--- config.mk ---
export PLATFORM = ihp-sg13g2
export DESIGN_NAME = bsg_dmc_ui_arbiter_flat
export DESIGN_NICKNAME = d
export VERILOG_FILES = /design/src/rtl/bsg_dmc_ui_arbiter_if.sv /design/src/rtl/bsg_dmc_ui_arbiter.sv /design/src/flat_wrapper.sv
export SDC_FILE = /design/constraint.sdc
export NUM_CORES = 1
export LEC_CHECK = 0
export ABC_CLOCK_PERIOD_IN_PS = 2000
export BUFFER_PORTS_ARGS = -buffer_cell sg13g2_buf_2
export CAP_MARGIN = 20
export CORE_AREA = 18 18 213 216
export CTS_CLUSTER_DIAMETER = 40
export DETAILED_ROUTE_END_ITERATION = 10
export DIE_AREA = 0 0 231 234
export HOLD_SLACK_MARGIN = 0.02
export PLACE_DENSITY = 0.66
export SETUP_SLACK_MARGIN = 0.4
export SLEW_MARGIN = 20
export SYNTH_ARGS = -nofsm -noshare
export SYNTH_HDL_FRONTEND = slang
export SYNTH_SLANG_ARGS = --single-unit
--- constraint.sdc ---
create_clock -name ui_clk_i -period 2 [get_ports ui_clk_i]
set_input_delay 0 -clock ui_clk_i [delete_from_list [all_inputs] [get_ports ui_clk_i]]
set_output_delay 0 -clock ui_clk_i [all_outputs]
set_load 0.05 [all_outputs]
--- src/rtl/bsg_dmc_ui_arbiter_if.sv ---
// bsg_dmc_ui_arbiter_if: requester-side and DMC app-side signals of the UI arbiter.
// slave is the arbiter's view, master is the surrounding environment's view.
interface bsg_dmc_ui_arbiter_if #(
  parameter int num_req_p = 4,
  parameter int ui_addr_width_p = 28,
  parameter int ui_data_width_p = 64
);
  localparam int mask_lp = ui_data_width_p / 8;
  logic [num_req_p-1:0] req_v_i, req_yumi_o, req_wdata_v_i, req_wdata_yumi_o, rd_v_o;
  logic [3*num_req_p-1:0] req_cmd_i;
  logic [ui_addr_width_p*num_req_p-1:0] req_addr_i;
  logic [ui_data_width_p*num_req_p-1:0] req_wdata_i;
  logic [mask_lp*num_req_p-1:0] req_wmask_i;
  logic [ui_data_width_p-1:0] rd_data_o, app_wdf_data_o, app_rd_data_i;
  logic [ui_addr_width_p-1:0] app_addr_o;
  logic [2:0] app_cmd_o;
  logic [mask_lp-1:0] app_wdf_mask_o;
  logic rd_end_o, app_en_o, app_rdy_i, app_wdf_wren_o, app_wdf_end_o, app_wdf_rdy_i;
  logic app_rd_data_valid_i, app_rd_data_end_i, tag_err_o;
  modport slave (
    input req_v_i, req_cmd_i, req_addr_i, req_wdata_v_i, req_wdata_i, req_wmask_i,
    input app_rdy_i, app_wdf_rdy_i, app_rd_data_valid_i, app_rd_data_i, app_rd_data_end_i,
    output req_yumi_o, req_wdata_yumi_o, rd_v_o, rd_data_o, rd_end_o,
    output app_addr_o, app_cmd_o, app_en_o, app_wdf_wren_o, app_wdf_data_o,
    output app_wdf_mask_o, app_wdf_end_o, tag_err_o
  );
  modport master (
    output req_v_i, req_cmd_i, req_addr_i, req_wdata_v_i, req_wdata_i, req_wmask_i,
    output app_rdy_i, app_wdf_rdy_i, app_rd_data_valid_i, app_rd_data_i, app_rd_data_end_i,
    input req_yumi_o, req_wdata_yumi_o, rd_v_o, rd_data_o, rd_end_o,
    input app_addr_o, app_cmd_o, app_en_o, app_wdf_wren_o, app_wdf_data_o,
    input app_wdf_mask_o, app_wdf_end_o, tag_err_o
  );
endinterface

--- src/rtl/bsg_dmc_ui_arbiter.sv ---
// bsg_dmc_ui_arbiter: round-robin sharing of one DMC app interface among requesters,
// with a tag FIFO routing in-order read bursts back to their owners.
module bsg_dmc_ui_arbiter #(
  parameter int num_req_p = 4,
  parameter int ui_addr_width_p = 28,
  parameter int ui_data_width_p = 64,
  parameter int burst_data_width_p = 256,
  parameter int tag_fifo_depth_p = 8
) (
  input logic ui_clk_i,
  input logic reset_i,
  bsg_dmc_ui_arbiter_if.slave ui
);
  localparam int mask_lp = ui_data_width_p / 8;
  localparam int beats_lp = burst_data_width_p / ui_data_width_p;
  localparam int idx_w = $clog2(num_req_p);
  localparam int cnt_w = beats_lp > 1 ? $clog2(beats_lp) : 1;
  localparam int ptr_w = tag_fifo_depth_p > 1 ? $clog2(tag_fifo_depth_p) : 1;
  localparam int fcnt_w = $clog2(tag_fifo_depth_p + 1);

  typedef enum logic [1:0] {IDLE, WDATA, CMD} state_e;
  state_e state_q, state_d;
  logic [idx_w-1:0] rr_q, rr_d, g_q, g_d, gnt_idx, head;
  logic [cnt_w-1:0] cnt_q, cnt_d;
  logic [ptr_w-1:0] wp_q, rp_q;
  logic [fcnt_w-1:0] fcnt_q;
  logic [idx_w-1:0] tag_q [tag_fifo_depth_p];
  logic [num_req_p-1:0] elig, g_oh, head_oh;
  logic rd_q, rd_d, gnt_v, err_q, full, empty, in_w, in_c, beat, last, push, pop;

  assign full = fcnt_q == fcnt_w'(tag_fifo_depth_p);
  assign empty = fcnt_q == '0;
  assign head = tag_q[rp_q];
  assign in_w = state_q == WDATA;
  assign in_c = state_q == CMD;
  assign g_oh = num_req_p'(1) << g_q;
  assign head_oh = num_req_p'(1) << head;
  assign beat = in_w && ui.req_wdata_v_i[g_q] && ui.app_wdf_rdy_i;
  assign last = cnt_q == cnt_w'(beats_lp - 1);
  assign push = in_c && ui.app_rdy_i && rd_q;
  assign pop = ui.app_rd_data_valid_i && ui.app_rd_data_end_i && !empty;
  assign ui.tag_err_o = err_q;

  // Grants happen only from IDLE, so no read grant is in flight when eligibility is evaluated
  for (genvar i = 0; i < num_req_p; i++) begin : g_elig
    assign elig[i] = ui.req_v_i[i] && !(ui.req_cmd_i[3*i] && full);
  end

  // Descending scan so the nearest eligible index after rr_q wins
  always_comb begin
    gnt_v = 1'b0;
    gnt_idx = '0;
    for (int k = num_req_p; k >= 1; k--)
      if (elig[(int'(rr_q) + k) % num_req_p]) begin
        gnt_v = 1'b1;
        gnt_idx = idx_w'((int'(rr_q) + k) % num_req_p);
      end
  end

  always_ff @(posedge ui_clk_i or posedge reset_i)
    if (reset_i) begin
      state_q <= IDLE;
      rr_q <= idx_w'(num_req_p - 1);
      g_q <= '0;
      rd_q <= 1'b0;
      cnt_q <= '0;
      wp_q <= '0;
      rp_q <= '0;
      fcnt_q <= '0;
      err_q <= 1'b0;
    end else begin
      state_q <= state_d;
      rr_q <= rr_d;
      g_q <= g_d;
      rd_q <= rd_d;
      cnt_q <= cnt_d;
      if (push) wp_q <= wp_q == ptr_w'(tag_fifo_depth_p - 1) ? '0 : wp_q + ptr_w'(1);
      if (pop) rp_q <= rp_q == ptr_w'(tag_fifo_depth_p - 1) ? '0 : rp_q + ptr_w'(1);
      fcnt_q <= fcnt_q + fcnt_w'(push) - fcnt_w'(pop);
      err_q <= err_q | (ui.app_rd_data_valid_i && empty);
    end

  always_ff @(posedge ui_clk_i)
    if (push) tag_q[wp_q] <= g_q;

  always_comb begin
    state_d = state_q;
    rr_d = rr_q;
    g_d = g_q;
    rd_d = rd_q;
    cnt_d = cnt_q;
    case (state_q)
      IDLE:
        if (gnt_v) begin
          g_d = gnt_idx;
          rr_d = gnt_idx;
          rd_d = ui.req_cmd_i[3*gnt_idx];
          state_d = rd_d ? CMD : WDATA;
        end
      WDATA:
        if (beat) begin
          cnt_d = last ? '0 : cnt_q + cnt_w'(1);
          state_d = last ? CMD : WDATA;
        end
      CMD: state_d = ui.app_rdy_i ? IDLE : CMD;
      default: state_d = IDLE;
    endcase
  end

  always_comb begin
    ui.app_en_o = in_c;
    ui.app_addr_o = in_c ? ui.req_addr_i[g_q*ui_addr_width_p +: ui_addr_width_p] : '0;
    ui.app_cmd_o = in_c ? ui.req_cmd_i[3*g_q +: 3] : '0;
    ui.req_yumi_o = in_c && ui.app_rdy_i ? g_oh : '0;
    ui.app_wdf_wren_o = in_w && ui.req_wdata_v_i[g_q];
    ui.app_wdf_data_o = in_w ? ui.req_wdata_i[g_q*ui_data_width_p +: ui_data_width_p] : '0;
    ui.app_wdf_mask_o = in_w ? ui.req_wmask_i[g_q*mask_lp +: mask_lp] : '0;
    ui.app_wdf_end_o = ui.app_wdf_wren_o && last;
    ui.req_wdata_yumi_o = beat ? g_oh : '0;
    ui.rd_v_o = ui.app_rd_data_valid_i && !empty ? head_oh : '0;
    ui.rd_data_o = ui.app_rd_data_i;
    ui.rd_end_o = ui.app_rd_data_valid_i && ui.app_rd_data_end_i;
  end
endmodule

--- src/flat_wrapper.sv ---
// flat-port wrapper written by rule: the top's interface ports become plain ports
module bsg_dmc_ui_arbiter_flat 
#(
  parameter int num_req_p = 4,
  parameter int ui_addr_width_p = 28,
  parameter int ui_data_width_p = 64,
  parameter int burst_data_width_p = 256,
  parameter int tag_fifo_depth_p = 8
)
  (ui_clk_i, reset_i, ui_req_v_i, ui_req_cmd_i, ui_req_addr_i, ui_req_wdata_v_i, ui_req_wdata_i, ui_req_wmask_i, ui_app_rdy_i, ui_app_wdf_rdy_i, ui_app_rd_data_valid_i, ui_app_rd_data_i, ui_app_rd_data_end_i, ui_req_yumi_o, ui_req_wdata_yumi_o, ui_rd_v_o, ui_rd_data_o, ui_rd_end_o, ui_app_addr_o, ui_app_cmd_o, ui_app_en_o, ui_app_wdf_wren_o, ui_app_wdf_data_o, ui_app_wdf_mask_o, ui_app_wdf_end_o, ui_tag_err_o);
  bsg_dmc_ui_arbiter_if #(.num_req_p(num_req_p), .ui_addr_width_p(ui_addr_width_p), .ui_data_width_p(ui_data_width_p)) ui_i ();
  input logic ui_clk_i;
  input logic reset_i;
  input wire logic [$bits(ui_i.req_v_i)-1:0] ui_req_v_i;
  input wire logic [$bits(ui_i.req_cmd_i)-1:0] ui_req_cmd_i;
  input wire logic [$bits(ui_i.req_addr_i)-1:0] ui_req_addr_i;
  input wire logic [$bits(ui_i.req_wdata_v_i)-1:0] ui_req_wdata_v_i;
  input wire logic [$bits(ui_i.req_wdata_i)-1:0] ui_req_wdata_i;
  input wire logic [$bits(ui_i.req_wmask_i)-1:0] ui_req_wmask_i;
  input wire logic [$bits(ui_i.app_rdy_i)-1:0] ui_app_rdy_i;
  input wire logic [$bits(ui_i.app_wdf_rdy_i)-1:0] ui_app_wdf_rdy_i;
  input wire logic [$bits(ui_i.app_rd_data_valid_i)-1:0] ui_app_rd_data_valid_i;
  input wire logic [$bits(ui_i.app_rd_data_i)-1:0] ui_app_rd_data_i;
  input wire logic [$bits(ui_i.app_rd_data_end_i)-1:0] ui_app_rd_data_end_i;
  output wire logic [$bits(ui_i.req_yumi_o)-1:0] ui_req_yumi_o;
  output wire logic [$bits(ui_i.req_wdata_yumi_o)-1:0] ui_req_wdata_yumi_o;
  output wire logic [$bits(ui_i.rd_v_o)-1:0] ui_rd_v_o;
  output wire logic [$bits(ui_i.rd_data_o)-1:0] ui_rd_data_o;
  output wire logic [$bits(ui_i.rd_end_o)-1:0] ui_rd_end_o;
  output wire logic [$bits(ui_i.app_addr_o)-1:0] ui_app_addr_o;
  output wire logic [$bits(ui_i.app_cmd_o)-1:0] ui_app_cmd_o;
  output wire logic [$bits(ui_i.app_en_o)-1:0] ui_app_en_o;
  output wire logic [$bits(ui_i.app_wdf_wren_o)-1:0] ui_app_wdf_wren_o;
  output wire logic [$bits(ui_i.app_wdf_data_o)-1:0] ui_app_wdf_data_o;
  output wire logic [$bits(ui_i.app_wdf_mask_o)-1:0] ui_app_wdf_mask_o;
  output wire logic [$bits(ui_i.app_wdf_end_o)-1:0] ui_app_wdf_end_o;
  output wire logic [$bits(ui_i.tag_err_o)-1:0] ui_tag_err_o;
  assign ui_i.req_v_i = ui_req_v_i;
  assign ui_i.req_cmd_i = ui_req_cmd_i;
  assign ui_i.req_addr_i = ui_req_addr_i;
  assign ui_i.req_wdata_v_i = ui_req_wdata_v_i;
  assign ui_i.req_wdata_i = ui_req_wdata_i;
  assign ui_i.req_wmask_i = ui_req_wmask_i;
  assign ui_i.app_rdy_i = ui_app_rdy_i;
  assign ui_i.app_wdf_rdy_i = ui_app_wdf_rdy_i;
  assign ui_i.app_rd_data_valid_i = ui_app_rd_data_valid_i;
  assign ui_i.app_rd_data_i = ui_app_rd_data_i;
  assign ui_i.app_rd_data_end_i = ui_app_rd_data_end_i;
  assign ui_req_yumi_o = ui_i.req_yumi_o;
  assign ui_req_wdata_yumi_o = ui_i.req_wdata_yumi_o;
  assign ui_rd_v_o = ui_i.rd_v_o;
  assign ui_rd_data_o = ui_i.rd_data_o;
  assign ui_rd_end_o = ui_i.rd_end_o;
  assign ui_app_addr_o = ui_i.app_addr_o;
  assign ui_app_cmd_o = ui_i.app_cmd_o;
  assign ui_app_en_o = ui_i.app_en_o;
  assign ui_app_wdf_wren_o = ui_i.app_wdf_wren_o;
  assign ui_app_wdf_data_o = ui_i.app_wdf_data_o;
  assign ui_app_wdf_mask_o = ui_i.app_wdf_mask_o;
  assign ui_app_wdf_end_o = ui_i.app_wdf_end_o;
  assign ui_tag_err_o = ui_i.tag_err_o;
  bsg_dmc_ui_arbiter #(.num_req_p(num_req_p), .ui_addr_width_p(ui_addr_width_p), .ui_data_width_p(ui_data_width_p), .burst_data_width_p(burst_data_width_p), .tag_fifo_depth_p(tag_fifo_depth_p)) u_core (.ui_clk_i(ui_clk_i), .reset_i(reset_i), .ui(ui_i));
endmodule
==> impl_metrics.tcl, run 1 <==
set metrics [dict create \
    synth_area_leaders "mux4_1 (44%), dfrbpq_1 (19%), and2_1 (11%), buf_1 (8.4%), mux2_1 (3.7%)" \
    synth_comb_area_leader "multiplexers" \
    final_cell_mix "buf_2 (556), and2_1 (112), mux4_1 (108)" \
    clock_sinks 36 \
    firstDrtPassIters 5 \
    placed_area_um2 14020 \
    yosysTopAreaCellShare_pct 43.66 \
    path_clk_slew_ps 30 \
    synthSimpleGateAreaFrac_pct 18.42 \
    stdcell_area_um2 15370 \
    p_sw_share_pct 44.38 \
    rsz0062_at_grt "false" \
    ys_seq_elements 36 \
    ys_warn_count 1 \
    postRouteAntennaNets 0 \
    finalSetupTns_ps 0 \
    end_kind "register" \
    max_clock_freq_mhz 672.1 \
    drc 0 \
    wirelength_um 49450 \
    min_from "ui_app_rd_data_valid_i" \
    place_congestion 0.7146 \
    yosysUniqueCellTypes 36 \
    worstMarginPinSlew_ps 388.1 \
    clock_path_buffers 2 \
    clkPwrFrac_pct 5.8 \
    antenna_found_initial 0 \
    worstSetupPathType "reg -> reg" \
    grt_pass1_wl_um 66230 \
    metal4_length_um 2299 \
    synth.area.mux_share_pct 47.32 \
    io_buffers 545 \
    grt_overflow 0 \
    layout-drive-gt1-share_pct 52.67 \
    area_delta_synth_final_pct 63.04 \
    pwr-share-comb_pct 77.1 \
    avgRoutedWirePerCell_um 44.75 \
    coreArea_um2 38210 \
    period_minus_slack_ps 1488 \
    taps 0 \
    start_util_pct 24.67 \
    final_common_cell "buf_2" \
    synth_compound_area_share_pct 3.232 \
    vias_per_cell 6.108 \
    rows 52 \
    drtIter0Drc 482 \
    finalSetupViolations 0 \
    hold_viol 0 \
    synth_area_um2 9426 \
    synth_top_area_cell "mux4_1" \
    grt_max_degree 9 \
    critPathLaunch "u_core.fcnt_q[3]$_DFF_PP0_" \
    grt_pass1_vias 6868 \
    synth-seq-area-share_pct 18.71 \
    num_antenna_cells 0 \
    synth_area_per_cell_um2 18.09 \
    p_int_mw 5.088 \
    r2r-start "u_core.fcnt_q[3]$_DFF_PP0_" \
    power_frac_seq_pct 17.1 \
    vdd_drop_max_uv 7851 \
    r2r_setup_slack_ps 510 \
    holdPathEnd "u_core.ui.tag_err_o$_DFF_PP0_" \
    dr_wl_metal3_um 22540 \
    dr_total_vias 6749 \
    r2r_cells 8 \
    status "finished clean" \
    drv_fanout 0 \
    finalMaxSlewViolations 0 \
    die_y_um 234 \
    worstSetupStartpointType "register" \
    power.leakage_nw 1550 \
    arrival_ps 1540 \
    hold_depth 2 \
    hp-class "in -> reg" \
    ioPinCount 674 \
    drv_cap 0 \
    fillers 2396 \
    cp.required_ps 2050 \
    die-area_um2 54050 \
    power_density_nw_per_um2 595.5 \
    r2r_end "u_core.state_q[0]$_DFFE_PP0P_" \
    cts-root-buf "buf_8" \
    dpl.hpwl_um 39980 \
    htree_levels 3 \
    switching_power_mw 4.062 \
    wl_metal2_um 24390 \
    clk_latency_ps 170 \
    cts-buffers-inserted 9 \
    power_mw 9.152 \
    cts_tree "done" \
    syn_inst 521 \
    fp.dieW_um 231 \
    grtUsageTotal_pct 11.28 \
    period_share_pct 74.39 \
    fin_skew_ps 3.864 \
    fin_nets 1593 \
    max_slew_margin_pct 84.52 \
    synth-xor-area-share_pct 1.540 \
    cp_max_fo 5 \
]
-- layout make-up --
type	count	area (µm²)	area share (%)
Tie cell	16	116.1	0.7556
Clock inverter	4	21.77	0.1417
Clock buffer	9	212.3	1.381
Timing Repair Buffer	673	6537	42.54
Sequential cell	36	1767	11.50
Multi-Input combinational cell	356	6653	43.29
Inverter	11	59.88	0.3896
-- state kept, by name, summed over array words and instances (netlist names) --
register             count
u_core.cnt_q             2
u_core.fcnt_q            4
u_core.g_q               2
u_core.rd_q              1
u_core.rp_q              3
u_core.rr_q              2
u_core.state_q           2
u_core.tag_q            16
u_core.ui.tag_err_o      1
u_core.wp_q              3
-- what timing repair did --
action | 4_1_cts | 5_1_grt
endpoints found under the hold margin | 64 | 0
hold buffers | 64 | 0
pin swaps | 0 | 5
endpoints found under the setup margin | 37 | 47
setup buffers | 0 | 4
resized for setup | 3 | 5
-- power by group through the flow --
stage                     Combinational, mW  Sequential [mW]  Clock (mW)
after detailed placement               6.78             1.57           0
final                                  7.06             1.56       0.533
after CTS                              6.99             1.56       0.541
after floorplan                        5.40             1.41           0
after global routing                   7.38             1.60       0.574
after global placement                 6.74             1.56           0
-- metrics by stage --
step | std cells | setup WS (ps) | utilization, % | hold slack [ps]
2_1_floorplan | 536 | 550.9 | - | 108.0
3_3_place_gp | 1024 | 511.3 | 36.69 | 0.1993
3_5_place_dp | 1024 | 486.4 | 36.69 | 0.1993
4_1_cts | 1101 | 440.2 | 40.05 | 31.26
5_1_grt | 1105 | 382.9 | 40.22 | 25.67
6_report | 1105 | 512.1 | 40.22 | 37.62
-- worst max-delay path by stage --
| stage | endpoint | depth (start not counted) | slack [ps] |
|---|---|---|---|
| after CTS | ui_app_wdf_mask_o[7] | 6 | 440 |
| after global placement | ui_app_wdf_mask_o[7] | 5 | 510 |
| after detailed placement | u_core.tag_q[1][0]$_DFFE_PP_ | 5 | 490 |
| after floorplan | ui_req_wdata_yumi_o[0] | 6 | 550 |
| final | u_core.state_q[0]$_DFFE_PP0P_ | 8 | 510 |
| after global routing | u_core.state_q[0]$_DFFE_PP0P_ | 8 | 380 |
-- metal layers --
layer / track usage, % / part of all wire (%) / vias up
Metal1: - / - / 3165
Metal2: 26.32 / 49 / 3345
Metal3: 18.57 / 46 / 229
Metal4: 1.000 / 4.6 / 10
Metal5: 0.1964 / 0.44 / -
-- cell families after synthesis --
group	Yosys count
XOR/XNOR	10
other	1
AO/OA/AOI/OAI	28
AND/OR/NAND/NOR	191
buffers and inverters	128
flip-flops	36
multiplexers	127
-- synthesized netlist by cell type (all sizes together) --
cell	number
a221oi	5
a22oi	5
or3	2
tiehi	1
nor2b	6
xnor2	8
inv	11
nor2	17
a21o	1
or4	1
and3	4
dfrbpq	36
nor3	6
nand3b	2
xor2	2
o21ai	8
or2	2
a21oi	9
nand3	10
and4	1
mux4	108
nand2	17
nand4	3
and2	112
mux2	19
nand2b	5
nor4	3
buf	117
-- critical path: stages (launching register included) --
cell and delay (ps):
dfrbpq_1 210, nor2b_2 170, nand3_1 140, buf_1 110, a22oi_1 90, nand2b_1 110
and3_2 190, mux2_1 190, or3_1 150
(Power assumes the default switching activity.)
==> run 2: changes to the inputs <==
--- a/config.mk
+++ b/config.mk
@@ -5,7 +5,7 @@
 export SDC_FILE = /design/constraint.sdc
 export NUM_CORES = 1
 export LEC_CHECK = 0
-export ABC_CLOCK_PERIOD_IN_PS = 2000
+export ABC_CLOCK_PERIOD_IN_PS = 1400
 export BUFFER_PORTS_ARGS = -buffer_cell sg13g2_buf_2
 export CAP_MARGIN = 20
 export CORE_AREA = 18 18 213 216
==> constraint.sdc (replaced) <==
create_clock -name ui_clk_i -period 1.4 [get_ports ui_clk_i]
set_input_delay 0 -clock ui_clk_i [delete_from_list [all_inputs] [get_ports ui_clk_i]]
set_output_delay 0 -clock ui_clk_i [all_outputs]
set_load 0.05 [all_outputs]
==> impl_metrics.tcl, run 2 (same netlist as run 1, synthesis figures left out) <==
set metrics [dict create \
    io_buffers 545 \
    grtUsageTotal_pct 12.55 \
    cp.required_ps 1430 \
    place_congestion 0.6692 \
    end_kind "register" \
    fin_skew_ps 3.744 \
    layout-drive-gt1-share_pct 62.56 \
    period_minus_slack_ps 1413 \
    r2r_setup_slack_ps -10 \
    fp.dieW_um 231 \
    cts_tree "done" \
    max_stage_delay_ps 210 \
    max_slew_margin_pct 89.04 \
    power_frac_seq_pct 11.7 \
    taps 0 \
    worstPathCellList "nor2b_2 -> buf_2 -> and2_1 -> a221oi_1 -> o21ai_1 -> and3_2 -> mux2_1 -> a221oi_1" \
    status "finished, violations left" \
    die-area_um2 54050 \
    ioPinCount 674 \
    max_clock_freq_mhz 707.8 \
    cts-root-buf "buf_8" \
    power_density_nw_per_um2 927.3 \
    arrival_ps 1450 \
    drtIter0Drc 634 \
    setup_ws_ps -12.90 \
    place_ws_ps -30.95 \
    p_int_mw 11.66 \
    htree_levels 3 \
    vias_per_cell 6.332 \
    clkPwrFrac_pct 4.3 \
    wirelength_um 59170 \
    die_y_um 234 \
    finalSetupViolations 2 \
    whs_ps 34.46 \
    power_mw 18.63 \
    period_share_pct 100.9 \
    finalSetupTns_ps -22.10 \
    clock_sinks 36 \
    violations "negative setup slack" \
    power.leakage_nw 1421 \
    area_delta_synth_final_pct 113.1 \
    grt_max_degree 9 \
    coreArea_um2 38210 \
    stdcell_area_um2 20090 \
    cts-buffers-inserted 9 \
    final_common_cell "buf_2" \
    grt_use_metal2_pct 30.21 \
    final_cell_mix "buf_2 (459), buf_8 (145), mux4_1 (108)" \
    placed_area_um2 14270 \
    use_metal4_pct 1.252 \
    hold_viol 0 \
    rsz0062_at_grt "true" \
    top_register "u_core.tag_q" \
    finish.utilization_pct 52.56 \
    num_antenna_cells 0 \
    worstMarginPinSlew_ps 274.9 \
    dp.cells 1040 \
    reg_top3 "u_core.tag_q: 16 flops, u_core.fcnt_q: 4 flops" \
    cp_max_fo 4 \
    fin_nets 1679 \
    rows 52 \
    drv_cap 0 \
    worstSetupPathType "reg -> reg" \
    crit_path_frequent_cell "a221oi_1" \
    p_sw_share_pct 37.41 \
    drc 0 \
    busiest_layer "Metal2" \
    avgRoutedWirePerCell_um 49.56 \
    drv_fanout 0 \
    antenna_found_initial 0 \
    grt_use_metal3_pct 20.04 \
    largest_register_ffs 16 \
    dpl.hpwl_um 41260 \
    pwr-share-comb_pct 84.0 \
    worstSetupStartpointType "register" \
    vdd_drop_max_uv 9840 \
    fin_cells 1194 \
    grt_overflow 0 \
    dr_total_vias 7561 \
    grt_pass1_vias 7394 \
    start_util_pct 24.67 \
    clk_latency_ps 170 \
    finalMaxSlewViolations 0 \
    grt_pass1_wl_um 72870 \
    critPathSlowestCell "and3_2" \
    switching_power_mw 6.968 \
    postRouteAntennaNets 0 \
    clock_path_buffers 2 \
    path_clk_slew_ps 30 \
    hp-class "in -> reg" \
    firstDrtPassIters 4 \
    fillers 1980 \
]
run 2: changes by cell type in the layout (fill, tap and decap cells not counted), moves of 8 or more:
| cell | before | now |
|---|---|---|
| nand2_2 | 0 | 8 |
| buf_2 | 556 | 459 |
| nand2_1 | 17 | 9 |
| and2_2 | 0 | 36 |
| nor2_1 | 15 | 5 |
| buf_8 | 12 | 145 |
| buf_16 | 0 | 47 |
| and2_1 | 112 | 76 |
| nor2_2 | 2 | 12 |
run 2: layout make-up:
class / count / area [µm²] / area share, %
Inverter: 11 / 61.69 / 0.3071
Timing Repair Buffer: 759 / 10990 / 54.72
Clock inverter: 4 / 21.77 / 0.1084
Sequential cell: 36 / 1778 / 8.853
Clock buffer: 12 / 234.1 / 1.165
Multi-Input combinational cell: 356 / 6882 / 34.26
Tie cell: 16 / 116.1 / 0.5781
run 2: final timing paths:
check                                            start                       endpoint  depth (start not counted)
setup / recovery            u_core.fcnt_q[3]$_DFF_PP0_  u_core.state_q[1]$_DFFE_PP0P_                          8
hold / removal                  ui_app_rd_data_valid_i  u_core.ui.tag_err_o$_DFF_PP0_                          2
setup reg to reg            u_core.fcnt_q[3]$_DFF_PP0_  u_core.state_q[1]$_DFFE_PP0P_                          8
hold reg to reg            u_core.cnt_q[1]$_DFFE_PP0P_    u_core.cnt_q[1]$_DFFE_PP0P_                          1
max in group asynchronous                      reset_i     u_core.wp_q[1]$_DFFE_PP0P_                          3
min in group asynchronous                      reset_i     u_core.rr_q[1]$_DFFE_PP1P_                          2
run 2: metal layers:
layer | wire length [µm] | share of wire (%) | up-vias
Metal5 | 37 | 0.063 | -
Metal1 | - | - | 3343
Metal4 | 4285 | 7.2 | 10
Metal3 | 25610 | 43 | 383
Metal2 | 29240 | 49 | 3825
run 2: worst max-delay path, delay by kind of cell (launching register included):
| family | cells | cell delay [ps] |
|---|---|---|
| AOI/OAI and AO/OA | 3 | 400 |
| muxes | 1 | 170 |
| DFF | 1 | 180 |
| and+or+nand+nor | 3 | 440 |
| buffers and inverters | 1 | 100 |
run 2: what timing repair did:
item | CTS | global route
pin swaps | 39 | 78
resized for setup | 323 | 179
endpoints found under the hold margin | 64 | 0
setup buffers | 39 | 35
setup endpoints to repair | 147 | 150
hold buffers | 64 | 0
run 2: power by group through the flow:
stage                     clock network (mW)  logic [mW]  registers, mW
after floorplan                            0        7.96           2.02
after global placement                     0        9.76           2.17
after detailed placement                   0        9.80           2.18
after CTS                              0.807        12.9           2.17
after global routing                   0.851        16.1           2.22
final                                  0.800        15.6           2.18
==> run 3: changes to the inputs <==
==> constraint.sdc (replaced) <==
create_clock -name ui_clk_i -period 1.4 [get_ports ui_clk_i]
set_input_delay 0 -clock ui_clk_i [delete_from_list [all_inputs] [get_ports ui_clk_i]]
set_output_delay 0 -clock ui_clk_i [all_outputs]
set_load 0.02 [all_outputs]
==> impl_metrics.tcl, run 3 (same netlist as run 1, synthesis figures left out) <==
set metrics [dict create \
    status "finished clean" \
    postRouteAntennaNets 0 \
    fin_cells 1178 \
    metal4_length_um 4216 \
    cp.required_ps 1440 \
    fp.dieW_um 231 \
    io_buffers 545 \
    stdcell_area_um2 20030 \
    power_density_nw_per_um2 861.4 \
    top_layer_used "Metal5" \
    num_antenna_cells 0 \
    coreArea_um2 38210 \
    arrival_ps 1410 \
    die-area_um2 54050 \
    finalSetupViolations 0 \
    r2r_cells 8 \
    holdPathEnd "u_core.ui.tag_err_o$_DFF_PP0_" \
    htree_levels 3 \
    finalMaxSlewViolations 0 \
    r2r_end "u_core.state_q[1]$_DFFE_PP0P_" \
    finalSetupTns_ps 0 \
    final_common_cell "buf_2" \
    layout-drive-gt1-share_pct 63.75 \
    avgRoutedWirePerCell_um 49.32 \
    cts-buffers-inserted 9 \
    rows 52 \
    dp.cells 1046 \
    taps 0 \
    firstDrtPassIters 4 \
    cts_tree "done" \
    drtIter0Drc 674 \
    min_from "ui_app_rd_data_valid_i" \
    drv_cap 0 \
    drc 0 \
    cts-root-buf "buf_8" \
    clock_sinks 36 \
    place_congestion 0.7063 \
    grt_max_degree 9 \
    wirelength_um 58100 \
    worstSetupStartpointType "register" \
    dpl.hpwl_um 41690 \
    period_minus_slack_ps 1368 \
    clock_path_buffers 2 \
    grt_pass1_vias 7419 \
    start_util_pct 24.67 \
    path_clk_slew_ps 30 \
    worstMarginPinSlew_ps 238.5 \
    clk_latency_ps 170 \
    fin_skew_ps 3.580 \
    ioPinCount 674 \
    dr_wl_metal3_um 24330 \
    cp_max_fo 5 \
    fin_nets 1663 \
    worstSetupPathType "reg -> reg" \
    largest_register_ffs 16 \
    r2r_setup_slack_ps 30 \
    r2r-start "u_core.fcnt_q[3]$_DFF_PP0_" \
    drv_fanout 0 \
    hp-class "in -> reg" \
    grt_overflow 0 \
    finish.utilization_pct 52.41 \
    vias_per_cell 6.324 \
    fillers 1970 \
    placed_area_um2 14290 \
    hold_depth 2 \
    wl_metal2_um 29290 \
    final_cell_mix "buf_2 (458), buf_8 (140), mux4_1 (108)" \
    end_kind "register" \
    hold_viol 0 \
    vdd_drop_max_uv 11230 \
    power.leakage_nw 1425 \
    max_clock_freq_mhz 731.1 \
    antenna_found_initial 0 \
    period_share_pct 97.69 \
    reg_top3 "u_core.tag_q: 16 flops, u_core.fcnt_q: 4 flops" \
    rsz0062_at_grt "true" \
    dr_total_vias 7450 \
    grtUsageTotal_pct 12.63 \
    die_y_um 234 \
    max_slew_margin_pct 90.49 \
    area_delta_synth_final_pct 112.5 \
    grt_pass1_wl_um 73620 \
    top_register "u_core.tag_q" \
]
-- run 3: cell count changes in the layout (fill, tap and decap cells not counted), moves of 2 or more --
cell / previous run / this run
and2_1: 76 / 74
and2_2: 36 / 38
buf_1: 48 / 33
buf_16: 47 / 50
buf_4: 8 / 10
buf_8: 145 / 140
-- run 3: final cells by class --
type	count	area, µm²	share of cell area (%)
inverter	11	61.69	0.3081
clock buffer	12	234.1	1.169
multi-input combinational	356	6891	34.41
tie	16	116.1	0.5799
sequential	36	1780	8.888
timing repair buffer	743	10920	54.53
clock inverter	4	21.77	0.1087
-- run 3: layer usage --
metal / up-vias / global-route usage (%)
Metal1: 3313 / -
Metal2: 3695 / 30.43
Metal3: 428 / 19.50
Metal4: 14 / 1.846
Metal5: - / 0.1838
-- run 3: worst max path at each step --
stage	slack [ps]	depth (start not counted)	to	startpoint
finish	30	8	u_core.state_q[1]$_DFFE_PP0P_	u_core.fcnt_q[3]$_DFF_PP0_
global route	-60	8	u_core.state_q[1]$_DFFE_PP0P_	u_core.fcnt_q[3]$_DFF_PP0_
CTS	50	8	u_core.state_q[1]$_DFFE_PP0P_	u_core.fcnt_q[3]$_DFF_PP0_
detailed placement	0.7	7	u_core.state_q[1]$_DFFE_PP0P_	u_core.fcnt_q[3]$_DFF_PP0_
global placement	70	7	u_core.state_q[1]$_DFFE_PP0P_	u_core.fcnt_q[3]$_DFF_PP0_
floorplan	70	9	u_core.state_q[1]$_DFFE_PP0P_	u_core.fcnt_q[1]$_DFF_PP0_
-- run 3: worst max-delay path, stage by stage, from the launching register on --
cell and delay [ps]:
dfrbpq_2 180, nor2b_2 140, nand3_1 120, buf_2 110, a22oi_1 90, nand2b_2 130
and3_2 170, mux2_1 170, a221oi_1 120
-- run 3: stage by stage --
step	total power [mW]	hold WS [ps]	worst slack [ps]
detailed placement	10.71	0.07988	0.7447
finish	17.25	33.59	32.28
global placement	10.63	0.07988	68.09
CTS	15.47	26.14	49.34
floorplan	8.341	91.40	70.80
global route	17.80	24.88	-60.03
-- run 3: where the power goes --
group	switching [mW]	total (mW)	internal, mW
registers	0.254	2.18	1.93
clock network	0.301	0.806	0.504
logic	4.95	14.3	9.31
total	5.51	17.2	11.7
-- run 3: repair_timing --
item,in CTS,in global routing
setup buffers,38,14
gates cloned,0,0
pin swaps,39,31
setup endpoints to repair,146,149
gates resized for setup,293,121
hold endpoints to repair,64,0
hold buffers,64,0
